<file path="src/rtl/key_input_array_pkg.sv">
// Shared types, default timing and counter sizing helpers for the key input front end.
package key_input_pkg;

    typedef enum logic [1:0] {
        IDLE   = 2'd0,
        HOLD   = 2'd1,
        DELAY  = 2'd2,
        REPEAT = 2'd3
    } rep_state_e;

    localparam int unsigned DEF_N_KEYS          = 4;
    localparam int unsigned DEF_SYNC_STAGES     = 2;
    localparam int unsigned DEF_DEBOUNCE_CYCLES = 4;
    localparam int unsigned DEF_REPEAT_DELAY    = 10;
    localparam int unsigned DEF_REPEAT_PERIOD   = 3;
    localparam logic [3:0]  DEF_REPEAT_MASK     = 4'b0111;

    function automatic int unsigned cnt_width(input int unsigned max_val);
        return $clog2(max_val + 1);
    endfunction

    function automatic int unsigned max3(input int unsigned a, input int unsigned b,
                                         input int unsigned c);
        int unsigned m;
        m = (a > b) ? a : b;
        return (m > c) ? m : c;
    endfunction

endpackage

</file>
<file path="src/rtl/key_input_array_if.sv">
// Key bus between the push-button pins and the game controller.
interface key_input_array_if #(
    parameter int unsigned N_KEYS = 4
);
    logic [N_KEYS-1:0] in_i;
    logic [N_KEYS-1:0] held_o;
    logic [N_KEYS-1:0] press_o;
    logic [N_KEYS-1:0] fire_o;
    logic [N_KEYS-1:0] release_o;

    modport master (output in_i, input held_o, press_o, fire_o, release_o);
    modport slave  (input in_i, output held_o, press_o, fire_o, release_o);
endinterface

</file>
<file path="src/rtl/key_input_array_channel.sv">
// One key: synchroniser, debounce filter, edge pulses and typematic repeat FSM.
module key_channel
    import key_input_pkg::*;
#(
    parameter int unsigned SYNC_STAGES     = DEF_SYNC_STAGES,
    parameter int unsigned DEBOUNCE_CYCLES = DEF_DEBOUNCE_CYCLES,
    parameter int unsigned REPEAT_DELAY    = DEF_REPEAT_DELAY,
    parameter int unsigned REPEAT_PERIOD   = DEF_REPEAT_PERIOD,
    parameter bit          REPEAT_EN       = 1'b1
) (
    input  logic clk,
    input  logic reset,
    input  logic in_i,
    output logic held_o,
    output logic press_o,
    output logic fire_o,
    output logic release_o
);
    localparam int unsigned CW = cnt_width(max3(DEBOUNCE_CYCLES, REPEAT_DELAY, REPEAT_PERIOD));
    localparam logic [CW-1:0] DB_LAST = CW'(DEBOUNCE_CYCLES - 1);
    localparam logic [CW-1:0] RD_LAST = CW'(REPEAT_DELAY - 1);
    localparam logic [CW-1:0] RP_LAST = CW'(REPEAT_PERIOD - 1);

    logic [SYNC_STAGES-1:0] sync_q, sync_d;
    logic [CW-1:0]          db_q, db_d;
    logic [CW-1:0]          rc_q, rc_d;
    rep_state_e             state_q, state_d;
    logic                   held_q, held_d;
    logic                   press_q, press_d;
    logic                   fire_q, fire_d;
    logic                   release_q, release_d;
    logic                   s, diff, toggle;

    assign s      = sync_q[SYNC_STAGES-1];
    assign diff   = (s != held_q);
    assign toggle = diff && (db_q == DB_LAST);

    always_comb begin
        sync_d    = {sync_q[SYNC_STAGES-2:0], in_i};
        db_d      = '0;
        held_d    = held_q;
        rc_d      = rc_q;
        state_d   = state_q;
        press_d   = 1'b0;
        fire_d    = 1'b0;
        release_d = 1'b0;

        if (diff && !toggle) begin
            db_d = db_q + 1'b1;
        end

        // Held edges take priority over a repeat falling due in the same cycle.
        if (toggle && !held_q) begin
            held_d  = 1'b1;
            press_d = 1'b1;
            fire_d  = 1'b1;
            rc_d    = '0;
            state_d = REPEAT_EN ? DELAY : HOLD;
        end else if (toggle && held_q) begin
            held_d    = 1'b0;
            release_d = 1'b1;
            rc_d      = '0;
            state_d   = IDLE;
        end else begin
            case (state_q)
                DELAY: begin
                    if (rc_q == RD_LAST) begin
                        fire_d  = 1'b1;
                        rc_d    = '0;
                        state_d = REPEAT;
                    end else begin
                        rc_d = rc_q + 1'b1;
                    end
                end
                REPEAT: begin
                    if (rc_q == RP_LAST) begin
                        fire_d = 1'b1;
                        rc_d   = '0;
                    end else begin
                        rc_d = rc_q + 1'b1;
                    end
                end
                default: ;
            endcase
        end
    end

    always_ff @(posedge clk or posedge reset) begin
        if (reset) begin
            sync_q    <= '0;
            db_q      <= '0;
            rc_q      <= '0;
            state_q   <= IDLE;
            held_q    <= 1'b0;
            press_q   <= 1'b0;
            fire_q    <= 1'b0;
            release_q <= 1'b0;
        end else begin
            sync_q    <= sync_d;
            db_q      <= db_d;
            rc_q      <= rc_d;
            state_q   <= state_d;
            held_q    <= held_d;
            press_q   <= press_d;
            fire_q    <= fire_d;
            release_q <= release_d;
        end
    end

    assign held_o    = held_q;
    assign press_o   = press_q;
    assign fire_o    = fire_q;
    assign release_o = release_q;

endmodule

</file>
<file path="src/rtl/key_input_array.sv">
// Multi-key front end: one independent key_channel per board push-button.
module key_input_array
    import key_input_pkg::*;
#(
    parameter int unsigned       N_KEYS          = DEF_N_KEYS,
    parameter int unsigned       SYNC_STAGES     = DEF_SYNC_STAGES,
    parameter int unsigned       DEBOUNCE_CYCLES = DEF_DEBOUNCE_CYCLES,
    parameter int unsigned       REPEAT_DELAY    = DEF_REPEAT_DELAY,
    parameter int unsigned       REPEAT_PERIOD   = DEF_REPEAT_PERIOD,
    parameter logic [N_KEYS-1:0] REPEAT_MASK     = N_KEYS'(DEF_REPEAT_MASK)
) (
    input logic               clk,
    input logic               reset,
    key_input_array_if.slave  keys
);
    logic [N_KEYS-1:0] held_w, press_w, fire_w, release_w;

    for (genvar i = 0; i < N_KEYS; i++) begin : g_ch
        key_channel #(
            .SYNC_STAGES     (SYNC_STAGES),
            .DEBOUNCE_CYCLES (DEBOUNCE_CYCLES),
            .REPEAT_DELAY    (REPEAT_DELAY),
            .REPEAT_PERIOD   (REPEAT_PERIOD),
            .REPEAT_EN       (REPEAT_MASK[i])
        ) u_ch (
            .clk       (clk),
            .reset     (reset),
            .in_i      (keys.in_i[i]),
            .held_o    (held_w[i]),
            .press_o   (press_w[i]),
            .fire_o    (fire_w[i]),
            .release_o (release_w[i])
        );
    end

    assign keys.held_o    = held_w;
    assign keys.press_o   = press_w;
    assign keys.fire_o    = fire_w;
    assign keys.release_o = release_w;

endmodule

</file>
<file path="src/flat_wrapper.sv">
// flat-port wrapper written by rule: the top's interface ports become plain ports
module key_input_array_flat import key_input_pkg::*;
#(
    parameter int unsigned       N_KEYS          = DEF_N_KEYS,
    parameter int unsigned       SYNC_STAGES     = DEF_SYNC_STAGES,
    parameter int unsigned       DEBOUNCE_CYCLES = DEF_DEBOUNCE_CYCLES,
    parameter int unsigned       REPEAT_DELAY    = DEF_REPEAT_DELAY,
    parameter int unsigned       REPEAT_PERIOD   = DEF_REPEAT_PERIOD,
    parameter logic [N_KEYS-1:0] REPEAT_MASK     = N_KEYS'(DEF_REPEAT_MASK)
)
  (clk, reset, keys_in_i, keys_held_o, keys_press_o, keys_fire_o, keys_release_o);
  key_input_array_if #(.N_KEYS(N_KEYS)) keys_i ();
  input logic clk;
  input logic reset;
  input wire logic [$bits(keys_i.in_i)-1:0] keys_in_i;
  output wire logic [$bits(keys_i.held_o)-1:0] keys_held_o;
  output wire logic [$bits(keys_i.press_o)-1:0] keys_press_o;
  output wire logic [$bits(keys_i.fire_o)-1:0] keys_fire_o;
  output wire logic [$bits(keys_i.release_o)-1:0] keys_release_o;
  assign keys_i.in_i = keys_in_i;
  assign keys_held_o = keys_i.held_o;
  assign keys_press_o = keys_i.press_o;
  assign keys_fire_o = keys_i.fire_o;
  assign keys_release_o = keys_i.release_o;
  key_input_array #(.N_KEYS(N_KEYS), .SYNC_STAGES(SYNC_STAGES), .DEBOUNCE_CYCLES(DEBOUNCE_CYCLES), .REPEAT_DELAY(REPEAT_DELAY), .REPEAT_PERIOD(REPEAT_PERIOD), .REPEAT_MASK(REPEAT_MASK)) u_core (.clk(clk), .reset(reset), .keys(keys_i));
endmodule
</file>
<file path="config.mk">
export PLATFORM = asap7
export DESIGN_NAME = key_input_array_flat
export DESIGN_NICKNAME = d
export VERILOG_FILES = /design/src/rtl/key_input_array_pkg.sv /design/src/rtl/key_input_array_if.sv /design/src/rtl/key_input_array_channel.sv /design/src/rtl/key_input_array.sv /design/src/flat_wrapper.sv
export SDC_FILE = /design/constraint.sdc
export NUM_CORES = 1
export LEC_CHECK = 0
export BUFFER_PORTS_ARGS = -buffer_cell BUFx4_ASAP7_75t_R
export CAP_MARGIN = 40
export CORE_MARGIN = 0.75
export CORE_UTILIZATION = 50
export CORNER = TC
export DETAILED_ROUTE_END_ITERATION = 6
export HOLD_SLACK_MARGIN = 15.0
export PLACE_DENSITY = 0.72
export RECOVER_POWER = 100
export SLEW_MARGIN = 20
export SYNTH_ARGS = -nofsm -noshare
export SYNTH_HDL_FRONTEND = slang
export SYNTH_SLANG_ARGS = --single-unit
</file>
<file path="constraint.sdc">
# times in ps, capacitances in fF
create_clock -name clk -period 220 [get_ports clk]
set_clock_uncertainty 20 [all_clocks]
set_input_delay 11 -clock clk [delete_from_list [all_inputs] [get_ports clk]]
set_output_delay 11 -clock clk [all_outputs]
set_load 2 [all_outputs]
</file>
* Word level (Yosys, flattened, before mapping)
Cells that the tools add are included.
** Word-level totals
- Input port bits :: 6
- Output and inout port bits :: 16
- Flip-flop bits (word level) :: 64
- Word-level logic and storage cells :: 188
** Operators by class
- Muxes and demuxes :: 80
- Reduce and logical (&&, ||, !) cells :: 44
- Equal/unequal tests :: 24
- Add/subtract/negate cells :: 8
** Operators with widths (count)
- 4-bit 2-to-1 mux :: 20
- 1-bit 2-to-1 mux :: 36
- 4-bit by 1-bit adder with 4-bit output (second input constant) :: 8
- 4-bit by 2-bit equality test with 1-bit output (second input constant) :: 8
- 2-bit 2-to-1 mux :: 16
- 4-bit case mux with 2 select lines :: 4
- 3-bit nonzero test :: 8
- 2-bit equality test (second input constant) :: 8
- 4-bit equality test (second input constant) :: 4
- 1-bit logical AND :: 16
- 4-bit nonzero test :: 4
- 1-bit logical NOT :: 8
- 1-bit case mux with 2 select lines :: 4
- 2-bit AND reduction :: 4
- 2-bit nonzero test :: 4
- 1-bit inequality test :: 4

* Depth between registers and ports, before layout
Gate-level depths: netlist of run 1.
- Depth after elaboration :: 5
- Depth in mapped cells :: 5
- Gate-level depth less buffers :: 4

* Hierarchy
Synthesis of run 1 repeated with hierarchy kept, for this count alone.
** Unflattened totals
- Cell total of the unflattened synthesis :: 294
- Area, all modules :: 44.498 um^2
** Modules (own cells, without submodules)
- key_channel at u_core.g_ch[0].u_ch ... :: area each 11.095 um^2, cells an instance 73, seq. area each 6.065 um^2, instances 3
- key_channel at u_core.g_ch[3].u_ch :: area each 11.212 um^2, cells an instance 75, seq. area each 6.065 um^2, instances 1

* Worst setup path before layout of run 1
No wires, ideal clock.
- Path kind :: register to register
- Start :: register u_core.g_ch[3].u_ch.held_q
- End :: register u_core.g_ch[3].u_ch.state_q[0]
- Setup slack :: -14.8 ps
- Arrival :: 196.1 ps
- Stages on the path, launching flop included :: 5
- Buffers on the path :: 0
- Setup time :: 18.7 ps
- Required time :: 181.3 ps
- Period minus slack after synthesis :: 234.8 ps
- Cells stage by stage :: DFFASRHQNx1 > XOR2x2 > AND4x2 > OR3x1 > AND2x2
** On the way
- Longest elaborated chain between the ends :: 5
- Elaborated cells on any way between the ends :: 10
- Classes of those cells :: eq/ne: 1; mux: 2; reduce/logical: 7
** RTL lines
- start, declared :: line key_input_array_channel.sv:28 : logic held_q, held_d;
- start signal, assigned :: line key_input_array_channel.sv:103 : held_q <= held_d;
- 1-bit inequality test :: line key_input_array_channel.sv:35 : assign diff = (s != held_q);
- 1-bit logical AND :: line key_input_array_channel.sv:36 : assign toggle = diff && (db_q == DB_LAST);
- 1-bit logical AND, on equally long branches :: line key_input_array_channel.sv:53, key_input_array_channel.sv:59
- 3-bit nonzero test (no source line) or 2-bit 2-to-1 mux (tied branches)
- 2-bit AND reduction (no source line) or 2-bit 2-to-1 mux (tied branches)
- end signal, assigned :: line key_input_array_channel.sv:102 : state_q <= state_d;
- end, declared :: line key_input_array_channel.sv:27 : rep_state_e state_q, state_d;
Several ways; a longest one is shown, not always the timed one.
A chain may end at the register's enable or synchronous reset.

* Worst setup path in the final report of run 1
- Start :: register u_core.g_ch[0].u_ch.db_q[2]
- End :: register u_core.g_ch[0].u_ch.fire_q
** On the way
- Longest elaborated chain between the ends :: 5
- Elaborated cells on any way between the ends :: 6
- Classes of those cells :: eq/ne: 1; mux: 2; reduce/logical: 3
** RTL lines
- start, declared :: line key_input_array_channel.sv:25 : logic [CW-1:0] db_q, db_d;
- start signal, assigned :: line key_input_array_channel.sv:91 : db_q <= '0;
- start signal, assigned :: line key_input_array_channel.sv:100 : db_q <= db_d;
- 4-bit by 2-bit equality test with 1-bit output * :: line key_input_array_channel.sv:36
- 1-bit logical AND * :: line key_input_array_channel.sv:36
- 1-bit logical AND :: line key_input_array_channel.sv:59 : end else if (toggle && held_q) begin
- 1-bit 2-to-1 mux :: line key_input_array_channel.sv:59
- 1-bit 2-to-1 mux * :: line key_input_array_channel.sv:53 : if (toggle && !held_q) begin
- net u_core.g_ch[0].u_ch.fire_d :: line key_input_array_channel.sv:30 : logic fire_q, fire_d;
- end signal, assigned :: line key_input_array_channel.sv:105 : fire_q <= fire_d;
- end, declared :: line key_input_array_channel.sv:30
The timed path passes the listed nets; every way through them passes the cells marked *.

==> results of run 1 <==
how the worst max path moves through the flow:
stage,depth (start not counted),slack [ps],endpoint
global route,5,-14,u_core.g_ch[3].u_ch.rc_q[0]
floorplan,4,-13,u_core.g_ch[3].u_ch.fire_o
CTS,4,-7,u_core.g_ch[3].u_ch.state_q[0]
finish,4,-8,u_core.g_ch[0].u_ch.fire_o
detailed placement,4,-8,u_core.g_ch[0].u_ch.fire_o
global placement,4,-7,u_core.g_ch[0].u_ch.fire_o
layout make-up:
class	count	area share
tap	70	0.0325
clock buffer	14	0.0253
inverter	56	0.0420
clock inverter	1	0.00116
sequential	64	0.386
multi-input combinational	175	0.295
tie	64	0.0446
timing repair buffer	125	0.173
Yosys cell counts (3+ instances only):
cell type,instances
OA211x2_ASAP7_75t_R,3
INVx1_ASAP7_75t_R,55
OR2x2_ASAP7_75t_R,6
OA21x2_ASAP7_75t_R,16
AND2x2_ASAP7_75t_R,23
XNOR2x2_ASAP7_75t_R,4
AO21x1_ASAP7_75t_R,7
NAND2x1_ASAP7_75t_R,11
NOR2x1_ASAP7_75t_R,11
OR3x1_ASAP7_75t_R,16
OR4x1_ASAP7_75t_R,7
AOI21x1_ASAP7_75t_R,3
AND4x1_ASAP7_75t_R,13
XOR2x2_ASAP7_75t_R,9
AND3x1_ASAP7_75t_R,21
OAI21x1_ASAP7_75t_R,7
BUFx2_ASAP7_75t_R,19
DFFASRHQNx1_ASAP7_75t_R,64
registers in the layout, summed over array words and instances, names as in the netlist:
signal	count
u_core.g_ch.u_ch.sync_q	8
u_core.g_ch.u_ch.fire_o	4
u_core.g_ch.u_ch.held_o	4
u_core.g_ch.u_ch.state_q	8
u_core.g_ch.u_ch.rc_q	16
u_core.g_ch.u_ch.press_o	4
u_core.g_ch.u_ch.db_q	16
u_core.g_ch.u_ch.release_o	4
repair_timing:
action	4_1_cts	5_1_grt
endpoints found under the setup margin	20	30
resized for setup	10	15
hold buffers	28	1
pin swaps	9	13
setup buffers	15	9
hold endpoints to repair	68	1
report_power, final:
part,internal [mW],switching (mW),leakage (nW)
sequential,0.420,0.0838,10.5
clock,0.126,0.119,2.02
combinational,0.473,0.345,36.3
through the flow:
step	setup TNS [ps]	util	area (µm²)	hold WS (ps)
6_report	-40.4	0.691	62.8	24.2
4_1_cts	-25.4	0.680	61.8	16.0
3_3_place_gp	-10.2	0.623	56.6	3.47
2_1_floorplan	-42.4	-	49.5	-19.4
3_5_place_dp	-23.7	0.623	56.6	3.57
5_1_grt	-130	0.691	62.8	24.1
cells by family (layout without fill, tap and decap cells):
family          after synthesis  count (layout)  share of synthesized area
compound gates               47              47                      0.119
xor+xnor                     13              13                     0.0446
buf+inv                      78             196                     0.0892
flops                        64              64                      0.519
other cells                   1              64                   0.000936
simple gates                115             115                      0.227
layer usage:
metal  vias to the layer above  share of wire  global-route usage
M6                           0              0                   0
M3                         191           0.53               0.170
M5                           0          0.023              0.0273
M4                          21          0.082              0.0221
M1                        1322              -                   -
M2                        1834           0.36               0.179
M7                           -              0                   0
worst reg2reg max path, stage by stage, from the launching register on:
cell	delay (ps)
DFFASRHQNx1_ASAP7_75t_R	67
INVx2_ASAP7_75t_R	9
OR4x2_ASAP7_75t_R	61
OA221x2_ASAP7_75t_R	43
OA22x2_ASAP7_75t_R	26
==> metrics.txt, run 1 <==
# TYPE chip_impl_metric gauge
chip_impl_metric{name="place.port_buffers",unit=""} 21
chip_impl_info{name="worstSetupStartpoint",value="u_core.g_ch[0].u_ch.db_q[2]"} 1
chip_impl_metric{name="cts.reportedPaths.clkPinSlew",unit="ps"} 30
chip_impl_metric{name="combined_buffer_and_inverter_count_along_the_critical_path",unit=""} 1
chip_impl_metric{name="synth-warning-count",unit=""} 1
chip_impl_metric{name="drt-wirelength-per-cell",unit="µm"} 1.35
chip_impl_metric{name="cp_max_fo",unit=""} 7
chip_impl_metric{name="clock_tree.htree_level_count",unit=""} 3
chip_impl_metric{name="pin_count",unit=""} 22
chip_impl_metric{name="grt_usage",unit=""} 0.0815
chip_impl_metric{name="final_max_slew_viol_count",unit=""} 0
chip_impl_metric{name="multi_input_area",unit="µm²"} 18.5
chip_impl_metric{name="fmax",unit="GHz"} 4.38
chip_impl_info{name="rr_endpoint",value="u_core.g_ch[0].u_ch.fire_o"} 1
chip_impl_metric{name="total_core_area",unit="µm²"} 90.8
chip_impl_metric{name="fillers",unit=""} 462
chip_impl_metric{name="gp_congestion",unit=""} 0.557
chip_impl_metric{name="synth.avg_cell_area",unit="µm²"} 0.147
chip_impl_metric{name="timing.reg2reg.setup_slack",unit="ps"} -8
chip_impl_metric{name="grt_pass1_wl",unit="mm"} 1.33
chip_impl_info{name="most_common_cell_after_layout_fill_and_taps_aside",value="BUFx3_ASAP7_75t_R"} 1
chip_impl_metric{name="post_synth_instance_area",unit="µm²"} 46.7
chip_impl_metric{name="async_flop_share",unit=""} 1.00
chip_impl_metric{name="floorplan.initialDensity",unit=""} 0.514
chip_impl_metric{name="worst_ep_arrival_time",unit="ps"} 268
chip_impl_info{name="synth_top_area_cell",value="DFFASRHQNx1_ASAP7_75t_R"} 1
chip_impl_metric{name="final.period_utilization",unit=""} 1.04
chip_impl_info{name="clockRootBuffer",value="BUFx2_ASAP7_75t_R"} 1
chip_impl_metric{name="clock_latency",unit="ps"} 63
chip_impl_info{name="hp-start",value="u_core.g_ch[1].u_ch.sync_q[0]"} 1
chip_impl_metric{name="maximum_number_of_pins_on_one_net_before_global_route_repair",unit=""} 30
chip_impl_metric{name="maxCapViolations",unit=""} 0
chip_impl_metric{name="drt-vias-per-instance",unit=""} 5.92
chip_impl_metric{name="yosysTopAreaCellShare",unit=""} 0.519
chip_impl_metric{name="antenna-diode-count",unit=""} 0
chip_impl_metric{name="vdd_ir_drop_max",unit="mV"} 7.47
chip_impl_info{name="critical_path.top_delay_family",value="compound AO/OA/AOI/OAI gates"} 1
chip_impl_metric{name="rows",unit=""} 35
chip_impl_info{name="min_to",value="u_core.g_ch[1].u_ch.sync_q[1]"} 1
chip_impl_metric{name="ant_nets",unit=""} 0
chip_impl_metric{name="cp_data_required_time",unit="ps"} 260
chip_impl_metric{name="drt_iter0_drc",unit=""} 77
chip_impl_info{name="min_path_type",value="register to register"} 1
chip_impl_metric{name="dieWidth",unit="µm"} 11.2
chip_impl_metric{name="setup_viol_count_final",unit=""} 10
chip_impl_metric{name="post-dp-hpwl",unit="µm"} 527
chip_impl_info{name="tritoncts",value="done"} 1
chip_impl_metric{name="drcViolationCount",unit=""} 0
chip_impl_info{name="critical_path_class",value="register to register"} 1
chip_impl_metric{name="min_delay_path_depth",unit=""} 1
chip_impl_metric{name="design_power_total",unit="mW"} 1.57
chip_impl_metric{name="number_of_cells_on_the_worst_reg_to_reg_path",unit=""} 4
chip_impl_metric{name="tritoncts_buffers",unit=""} 9
chip_impl_metric{name="layout.area.seq",unit="µm²"} 24.3
chip_impl_metric{name="drive_above_1_share",unit=""} 0.447
chip_impl_metric{name="p_per_area",unit="nW/µm²"} 24900
chip_impl_metric{name="cts.sinks",unit=""} 64
chip_impl_metric{name="fp.dieArea",unit="µm²"} 125
chip_impl_metric{name="detail_route.first_pass.iterations",unit=""} 3
chip_impl_metric{name="fraction_of_the_yosys_area_taken_by_sequential_cells",unit=""} 0.519
chip_impl_metric{name="final.min_clock_period",unit="ps"} 228
chip_impl_metric{name="m3_wirelength",unit="µm"} 410
chip_impl_info{name="synthTopCellsByArea",value="DFFASRHQNx1_ASAP7_75t_R, INVx1_ASAP7_75t_R, AND2x2_ASAP7_75t_R"} 1
chip_impl_metric{name="wl_m2",unit="µm"} 277
chip_impl_info{name="critical_path.slowest_cell",value="DFFASRHQNx1_ASAP7_75t_R"} 1
chip_impl_info{name="setup.worst_path.start_class",value="register"} 1
chip_impl_metric{name="synthCells",unit=""} 318
chip_impl_metric{name="slew_headroom",unit=""} 0.600
chip_impl_info{name="crit_chain",value="INVx2 > OR4x2 > OA221x2 > OA22x2"} 1
chip_impl_metric{name="pre_cts_ws",unit="ps"} -8.12
chip_impl_metric{name="layout.nets",unit=""} 501
chip_impl_metric{name="wl_m4",unit="µm"} 63
chip_impl_metric{name="synth_seq_cells",unit=""} 64
chip_impl_metric{name="post-route-worst-setup-slack",unit="ps"} -8.44
chip_impl_metric{name="globalRoute.totalOverflow",unit=""} 0
chip_impl_info{name="synth_ff_type",value="DFFASRHQNx1_ASAP7_75t_R"} 1
chip_impl_metric{name="clock_path_buffers",unit=""} 2
chip_impl_info{name="rsz0062_at_grt",value="true"} 1
chip_impl_metric{name="routed_wl",unit="µm"} 770
chip_impl_info{name="regToRegStartpoint",value="u_core.g_ch[0].u_ch.db_q[2]"} 1
chip_impl_metric{name="timing_hold_violations_final",unit=""} 0
chip_impl_info{name="run_status",value="complete, but fails checks"} 1
chip_impl_info{name="layout.cells.most_common_list",value="BUFx3_ASAP7_75t_R, DFFASRHQNx1_ASAP7_75t_R, TIEHIx1_ASAP7_75t_R, INVx1_ASAP7_75t_R, BUFx2_ASAP7_75t_R"} 1
chip_impl_info{name="endpoint_kind",value="register"} 1
chip_impl_metric{name="first_global_vias",unit=""} 3155
chip_impl_metric{name="netlist-cell-type-count",unit=""} 35
chip_impl_metric{name="tightest_slew",unit="ps"} 128
chip_impl_metric{name="route.vias.total",unit=""} 3368
chip_impl_metric{name="numPlacedInstances",unit=""} 501
chip_impl_metric{name="p_leak",unit="nW"} 48.8
chip_impl_metric{name="chipHeight",unit="µm"} 11.2
chip_impl_metric{name="area_delta_synth_final",unit="%"} 34.4
chip_impl_metric{name="instances_no_fill",unit=""} 569
chip_impl_info{name="violated_checks",value="negative setup slack"} 1
chip_impl_metric{name="max_stage_delay",unit="ps"} 67
Note: power is estimated with default switching activity, not from simulation.
==> run 2: changes to the inputs <==
--- a/config.mk
+++ b/config.mk
@@ -7,6 +7,7 @@
 export LEC_CHECK = 0
 export BUFFER_PORTS_ARGS = -buffer_cell BUFx4_ASAP7_75t_R
 export CAP_MARGIN = 40
+export CORE_ASPECT_RATIO = 1.5
 export CORE_MARGIN = 0.75
 export CORE_UTILIZATION = 50
 export CORNER = TC
==> run 2 against run 1 <==
Effect of this change:
- the flow still finishes with violations (negative setup slack)
- non-clock buffer count is 3 lower
- die area is 0.48% higher
- highest routed layer unchanged
- fmax is 1.5% higher
- critical endpoint is now u_core.g_ch[3].u_ch.state_q[0]
==> metrics.txt, run 2 (synthesis results as in run 1) <==
# TYPE chip_impl_metric gauge
chip_impl_info{name="run_status",value="complete, but fails checks"} 1
chip_impl_info{name="violated_checks",value="negative setup slack"} 1
chip_impl_metric{name="detail_route.first_pass.iterations",unit=""} 4
chip_impl_info{name="regToRegStartpoint",value="u_core.g_ch[3].u_ch.sync_q[1]"} 1
chip_impl_metric{name="ant_nets",unit=""} 0
chip_impl_metric{name="drcViolationCount",unit=""} 0
chip_impl_metric{name="gp_congestion",unit=""} 0.561
chip_impl_metric{name="design_power_total",unit="mW"} 1.59
chip_impl_metric{name="fp.dieArea",unit="µm²"} 125
chip_impl_metric{name="place_area",unit="µm²"} 57.2
chip_impl_metric{name="final.period_utilization",unit=""} 1.02
chip_impl_metric{name="finish.instance_area",unit="µm²"} 63.0
chip_impl_metric{name="wl_m4",unit="µm"} 47
chip_impl_metric{name="final.min_clock_period",unit="ps"} 225
chip_impl_metric{name="grt_pass1_wl",unit="mm"} 1.34
chip_impl_metric{name="clock_path_buffers",unit=""} 2
chip_impl_metric{name="worst_ep_arrival_time",unit="ps"} 250
chip_impl_metric{name="clock_tree.htree_level_count",unit=""} 3
chip_impl_metric{name="post-dp-hpwl",unit="µm"} 539
chip_impl_metric{name="route.vias.total",unit=""} 3348
chip_impl_metric{name="m3_wirelength",unit="µm"} 436
chip_impl_metric{name="tritoncts_buffers",unit=""} 9
chip_impl_metric{name="postLayoutCoreUtil",unit=""} 0.688
chip_impl_metric{name="post-route-worst-setup-slack",unit="ps"} -5.10
chip_impl_info{name="tritoncts",value="done"} 1
chip_impl_metric{name="routed_wl",unit="µm"} 780
chip_impl_info{name="critical_path_class",value="register to register"} 1
chip_impl_metric{name="drt-vias-per-instance",unit=""} 5.74
chip_impl_info{name="setup.worst_path.start_class",value="register"} 1
chip_impl_metric{name="grt_usage",unit=""} 0.0820
chip_impl_info{name="min_path_type",value="input port to register"} 1
chip_impl_metric{name="rows",unit=""} 43
chip_impl_metric{name="timing_hold_violations_final",unit=""} 0
chip_impl_metric{name="cp_max_fo",unit=""} 4
chip_impl_metric{name="tightest_slew",unit="ps"} 273
chip_impl_metric{name="p_per_area",unit="nW/µm²"} 25200
chip_impl_metric{name="slew_headroom",unit=""} 0.146
chip_impl_metric{name="maxCapViolations",unit=""} 0
chip_impl_metric{name="cts.sinks",unit=""} 64
chip_impl_metric{name="p_leak",unit="nW"} 48.1
chip_impl_metric{name="clock_latency",unit="ps"} 63
chip_impl_info{name="clockRootBuffer",value="BUFx4_ASAP7_75t_R"} 1
chip_impl_metric{name="drt_iter0_drc",unit=""} 77
chip_impl_metric{name="timing.hold.ws",unit="ps"} 21.6
chip_impl_info{name="layout.cells.most_common_list",value="BUFx3_ASAP7_75t_R, DFFASRHQNx1_ASAP7_75t_R, TIEHIx1_ASAP7_75t_R, INVx1_ASAP7_75t_R, BUFx2_ASAP7_75t_R"} 1
chip_impl_metric{name="first_global_vias",unit=""} 3261
chip_impl_metric{name="layout.nets",unit=""} 498
chip_impl_metric{name="fillers",unit=""} 478
chip_impl_metric{name="chipHeight",unit="µm"} 13.3
chip_impl_info{name="reg_top3",value="u_core.g_ch.u_ch.db_q (16), u_core.g_ch.u_ch.rc_q (16)"} 1
chip_impl_info{name="worstSetupStartpoint",value="u_core.g_ch[3].u_ch.sync_q[1]"} 1
chip_impl_metric{name="cp_data_required_time",unit="ps"} 244
chip_impl_metric{name="floorplan.initialDensity",unit=""} 0.511
chip_impl_metric{name="final_max_slew_viol_count",unit=""} 0
chip_impl_info{name="rsz0062_at_grt",value="true"} 1
chip_impl_metric{name="globalRoute.totalOverflow",unit=""} 0
chip_impl_metric{name="vdd_ir_drop_max",unit="mV"} 8.49
chip_impl_metric{name="timing.reg2reg.setup_slack",unit="ps"} -5
chip_impl_metric{name="area_delta_synth_final",unit="%"} 34.7
chip_impl_metric{name="cts.reportedPaths.clkPinSlew",unit="ps"} 21
chip_impl_metric{name="wl_m2",unit="µm"} 273
chip_impl_info{name="endpoint_kind",value="register"} 1
chip_impl_metric{name="drive_above_1_share",unit=""} 0.433
chip_impl_info{name="most_common_cell_after_layout_fill_and_taps_aside",value="BUFx3_ASAP7_75t_R"} 1
chip_impl_metric{name="dieWidth",unit="µm"} 9.39
chip_impl_metric{name="drt-wirelength-per-cell",unit="µm"} 1.34
chip_impl_metric{name="total_core_area",unit="µm²"} 91.5
chip_impl_metric{name="maximum_number_of_pins_on_one_net_before_global_route_repair",unit=""} 65
chip_impl_info{name="hp-start",value="keys_in_i[0]"} 1
chip_impl_metric{name="setup_viol_count_final",unit=""} 6
chip_impl_metric{name="antenna-diode-count",unit=""} 0
chip_impl_metric{name="pin_count",unit=""} 22
chip_impl_metric{name="fmax",unit="GHz"} 4.44
chip_impl_metric{name="place.port_buffers",unit=""} 21
chip_impl_metric{name="setup_tns",unit="ps"} -17.6
==> run 2: cell count changes in the layout (fill, tap and decap cells not counted), sizes merged <==
cell	delta
BUF	-3
INV	+1
==> run 2: area by class of cell <==
type	instances	area [µm²]	area share
clock buffers	14	1.59	0.0252
repair buffers	122	10.6	0.169
inverters	56	2.62	0.0417
tie cells	64	2.80	0.0445
flip-flops and latches	64	24.3	0.385
clock inverters	2	0.146	0.00232
multi-input cells	175	18.4	0.292
well taps	86	2.51	0.0398
==> run 2: worst paths after layout <==
path	to	depth (start not counted)
max in group asynchronous	u_core.g_ch[3].u_ch.sync_q[0]	6
hold reg to reg	u_core.g_ch[3].u_ch.sync_q[1]	1
hold / removal	u_core.g_ch[0].u_ch.sync_q[0]	6
setup / recovery	u_core.g_ch[3].u_ch.state_q[0]	4
min in group asynchronous	u_core.g_ch[2].u_ch.db_q[0]	6
setup reg to reg	u_core.g_ch[3].u_ch.state_q[0]	4
==> run 2: critical path: stages, from the launching register on <==
cell and delay, ps:
DFFASRHQNx1_ASAP7_75t_R 66, XOR2x2_ASAP7_75t_R 41, AND4x2_ASAP7_75t_R 43, OR3x1_ASAP7_75t_R 19
AND2x2_ASAP7_75t_R 19
==> run 2: report_power, final <==
part	switching, mW	internal [mW]
combinational	0.346	0.486
sequential	0.0813	0.422
clock	0.120	0.131
total	0.548	1.04
==> run 2: through the flow <==
stage | instances | worst slack, ps
global route | 583 | -9.12
CTS | 566 | -5.99
floorplan | 381 | -12.9
global placement | 519 | -6.10
finish | 583 | -5.10
detailed placement | 519 | -9.58
==> run 2: timing repair <==
item                                   in CTS  in global routing
pin swaps                                   7                  7
hold buffers                               23                  0
setup endpoints to repair                  15                 23
setup buffers                               9                 17
gates resized for setup                     8                  7
endpoints found under the hold margin      68                  0
==> run 2: layer usage <==
metal / global-route usage / up-vias / part of all wire
M1: - / 1317 / -
M6: 0 / 0 / 0
M3: 0.183 / 139 / 0.56
M5: 0.0346 / 0 / 0.028
M7: 0 / - / 0
M4: 0.0197 / 22 / 0.060
M2: 0.161 / 1870 / 0.35
==> run 3: changes to the inputs <==
--- a/config.mk
+++ b/config.mk
@@ -15,6 +15,7 @@
 export HOLD_SLACK_MARGIN = 15.0
 export PLACE_DENSITY = 0.72
 export RECOVER_POWER = 100
+export REMOVE_ABC_BUFFERS = 1
 export SLEW_MARGIN = 20
 export SYNTH_ARGS = -nofsm -noshare
 export SYNTH_HDL_FRONTEND = slang
==> run 3 against run 2 <==
Effect of this change:
- the flow still finishes with violations (negative setup slack)
- power increased by 2.6%
- final cell count up 1.2%
- wire length increased by 2.3%
- sequential power about the same
- utilization is 0.96 points higher
- count of clock-buffer cells in the layout rose by 2
- cell area is 1.4% higher
- non-clock buffer count increased by 7
- register-to-register slack hardly changed
- via count is 1.2% lower
- worst setup slack gained 1.2 ps
- critical path type unchanged
- largest power group unchanged
- highest routed layer unchanged
==> metrics.txt, run 3 (synthesis results as in run 1) <==
# TYPE chip_impl_metric gauge
chip_impl_metric{name="fp.dieArea",unit="µm²"} 125
chip_impl_info{name="regToRegStartpoint",value="u_core.g_ch[0].u_ch.db_q[2]"} 1
chip_impl_metric{name="tritoncts_buffers",unit=""} 9
chip_impl_metric{name="slew_headroom",unit=""} 0.759
chip_impl_metric{name="fillers",unit=""} 474
chip_impl_metric{name="antenna-diode-count",unit=""} 0
chip_impl_metric{name="maximum_number_of_pins_on_one_net_before_global_route_repair",unit=""} 18
chip_impl_metric{name="grt_usage",unit=""} 0.0848
chip_impl_info{name="clockRootBuffer",value="BUFx4_ASAP7_75t_R"} 1
chip_impl_metric{name="pre_cts_ws",unit="ps"} -9.07
chip_impl_metric{name="ant_nets",unit=""} 0
chip_impl_metric{name="layout.nets",unit=""} 505
chip_impl_metric{name="fmax",unit="GHz"} 4.47
chip_impl_info{name="violated_checks",value="negative setup slack"} 1
chip_impl_metric{name="cp_max_fo",unit=""} 7
chip_impl_info{name="run_status",value="complete, but fails checks"} 1
chip_impl_metric{name="dieWidth",unit="µm"} 9.39
chip_impl_metric{name="design_power_total",unit="mW"} 1.63
chip_impl_metric{name="globalRoute.totalOverflow",unit=""} 0
chip_impl_metric{name="detail_route.first_pass.iterations",unit=""} 2
chip_impl_metric{name="clock_tree.htree_level_count",unit=""} 3
chip_impl_info{name="reg_top3",value="u_core.g_ch.u_ch.db_q (16), u_core.g_ch.u_ch.rc_q (16)"} 1
chip_impl_metric{name="place.port_buffers",unit=""} 21
chip_impl_metric{name="rows",unit=""} 43
chip_impl_metric{name="pin_count",unit=""} 22
chip_impl_metric{name="maxCapViolations",unit=""} 0
chip_impl_metric{name="cts.reportedPaths.clkPinSlew",unit="ps"} 21
chip_impl_metric{name="grt_pass1_wl",unit="mm"} 1.37
chip_impl_metric{name="timing_hold_violations_final",unit=""} 0
chip_impl_metric{name="clock_path_buffers",unit=""} 2
chip_impl_metric{name="layout.area.seq",unit="µm²"} 24.3
chip_impl_info{name="critical_path_class",value="register to register"} 1
chip_impl_metric{name="drt_iter0_drc",unit=""} 45
chip_impl_metric{name="final_max_slew_viol_count",unit=""} 0
chip_impl_metric{name="post-dp-hpwl",unit="µm"} 544
chip_impl_metric{name="final.period_utilization",unit=""} 1.02
chip_impl_metric{name="total_core_area",unit="µm²"} 91.5
chip_impl_info{name="hp-start",value="keys_in_i[0]"} 1
chip_impl_info{name="endpoint_kind",value="register"} 1
chip_impl_metric{name="numPlacedInstances",unit=""} 522
chip_impl_metric{name="cts.sinks",unit=""} 64
chip_impl_metric{name="final.min_clock_period",unit="ps"} 224
chip_impl_metric{name="first_global_vias",unit=""} 3265
chip_impl_metric{name="tightest_slew",unit="ps"} 77.1
chip_impl_metric{name="vdd_ir_drop_max",unit="mV"} 7.85
chip_impl_metric{name="drive_above_1_share",unit=""} 0.437
chip_impl_info{name="worstSetupStartpoint",value="u_core.g_ch[0].u_ch.db_q[2]"} 1
chip_impl_metric{name="clock_latency",unit="ps"} 62
chip_impl_metric{name="worst_ep_arrival_time",unit="ps"} 260
chip_impl_info{name="layout.cells.most_common_list",value="BUFx3_ASAP7_75t_R, DFFASRHQNx1_ASAP7_75t_R, TIEHIx1_ASAP7_75t_R, INVx1_ASAP7_75t_R, BUFx2_ASAP7_75t_R"} 1
chip_impl_metric{name="gp_congestion",unit=""} 0.555
chip_impl_metric{name="setup_viol_count_final",unit=""} 7
chip_impl_metric{name="multi_input_area",unit="µm²"} 18.5
chip_impl_info{name="rsz0062_at_grt",value="true"} 1
chip_impl_metric{name="chipHeight",unit="µm"} 13.3
chip_impl_metric{name="area_delta_synth_final",unit="%"} 36.6
chip_impl_metric{name="cp_data_required_time",unit="ps"} 256
chip_impl_metric{name="instances_no_fill",unit=""} 590
chip_impl_metric{name="p_per_area",unit="nW/µm²"} 25500
chip_impl_metric{name="p_leak",unit="nW"} 49.2
chip_impl_info{name="min_path_type",value="input port to register"} 1
chip_impl_metric{name="setup_tns",unit="ps"} -10.6
chip_impl_metric{name="routed_wl",unit="µm"} 798
chip_impl_info{name="setup.worst_path.start_class",value="register"} 1
chip_impl_info{name="most_common_cell_after_layout_fill_and_taps_aside",value="BUFx3_ASAP7_75t_R"} 1
chip_impl_metric{name="floorplan.initialDensity",unit=""} 0.511
chip_impl_metric{name="drt-vias-per-instance",unit=""} 5.61
chip_impl_metric{name="route.vias.total",unit=""} 3309
chip_impl_metric{name="drcViolationCount",unit=""} 0
chip_impl_metric{name="post-route-worst-setup-slack",unit="ps"} -3.93
chip_impl_metric{name="timing.reg2reg.setup_slack",unit="ps"} -4
chip_impl_info{name="tritoncts",value="done"} 1
chip_impl_metric{name="drt-wirelength-per-cell",unit="µm"} 1.35
run 3: path summary, 6_finish.rpt:
| kind | depth (start not counted) | endpoint |
|---|---|---|
| max in group asynchronous | 7 | u_core.g_ch[3].u_ch.rc_q[3] |
| setup reg to reg | 4 | u_core.g_ch[0].u_ch.fire_o |
| setup / recovery | 4 | u_core.g_ch[0].u_ch.fire_o |
| hold reg to reg | 1 | u_core.g_ch[3].u_ch.sync_q[1] |
| hold / removal | 6 | u_core.g_ch[0].u_ch.sync_q[0] |
| min in group asynchronous | 7 | u_core.g_ch[1].u_ch.rc_q[3] |
run 3: power by group:
part | total (mW) | switching, mW | internal (mW)
sequential | 0.503 | 0.0816 | 0.421
combinational | 0.831 | 0.349 | 0.482
clock | 0.293 | 0.120 | 0.173
total | 1.63 | 0.551 | 1.08
run 3: per-stage QoR:
step | util | hold WS [ps] | cell area [µm²]
6_report | 0.697 | 21.6 | 63.8
5_1_grt | 0.697 | 18.2 | 63.8
4_1_cts | 0.681 | 18.5 | 62.3
3_5_place_dp | 0.626 | 3.55 | 57.3
3_3_place_gp | 0.626 | 3.52 | 57.3
2_1_floorplan | - | -19.4 | 47.8
run 3: final cells by class:
class                      count  share of cell area
multi-input combinational    175               0.290
inverter                      56              0.0407
timing repair buffer         129               0.174
tie                           64              0.0439
sequential                    64               0.380
tap                           86              0.0393
clock buffer                  16              0.0322
run 3: worst max-delay path, stage by stage, from the launching register on:
cell	delay (ps)
DFFASRHQNx1_ASAP7_75t_R	65
INVx2_ASAP7_75t_R	9
OR4x2_ASAP7_75t_R	58
OA221x2_ASAP7_75t_R	41
OA22x2_ASAP7_75t_R	26
run 3: repair_timing:
action                                  in CTS  in global routing
setup buffers                               11                 16
hold buffers                                25                  0
hold endpoints to repair                    68                  0
endpoints found under the setup margin      14                 26
resized for setup                            8                  9
pin swaps                                   10                 12
run 3: routing by layer:
layer,track usage,vias up,wire [µm]
M7,0,-,0
M6,0,0,0
M5,0.0386,0,20
M4,0.0174,25,44
M3,0.190,124,469
M2,0.165,1829,264
M1,-,1331,-
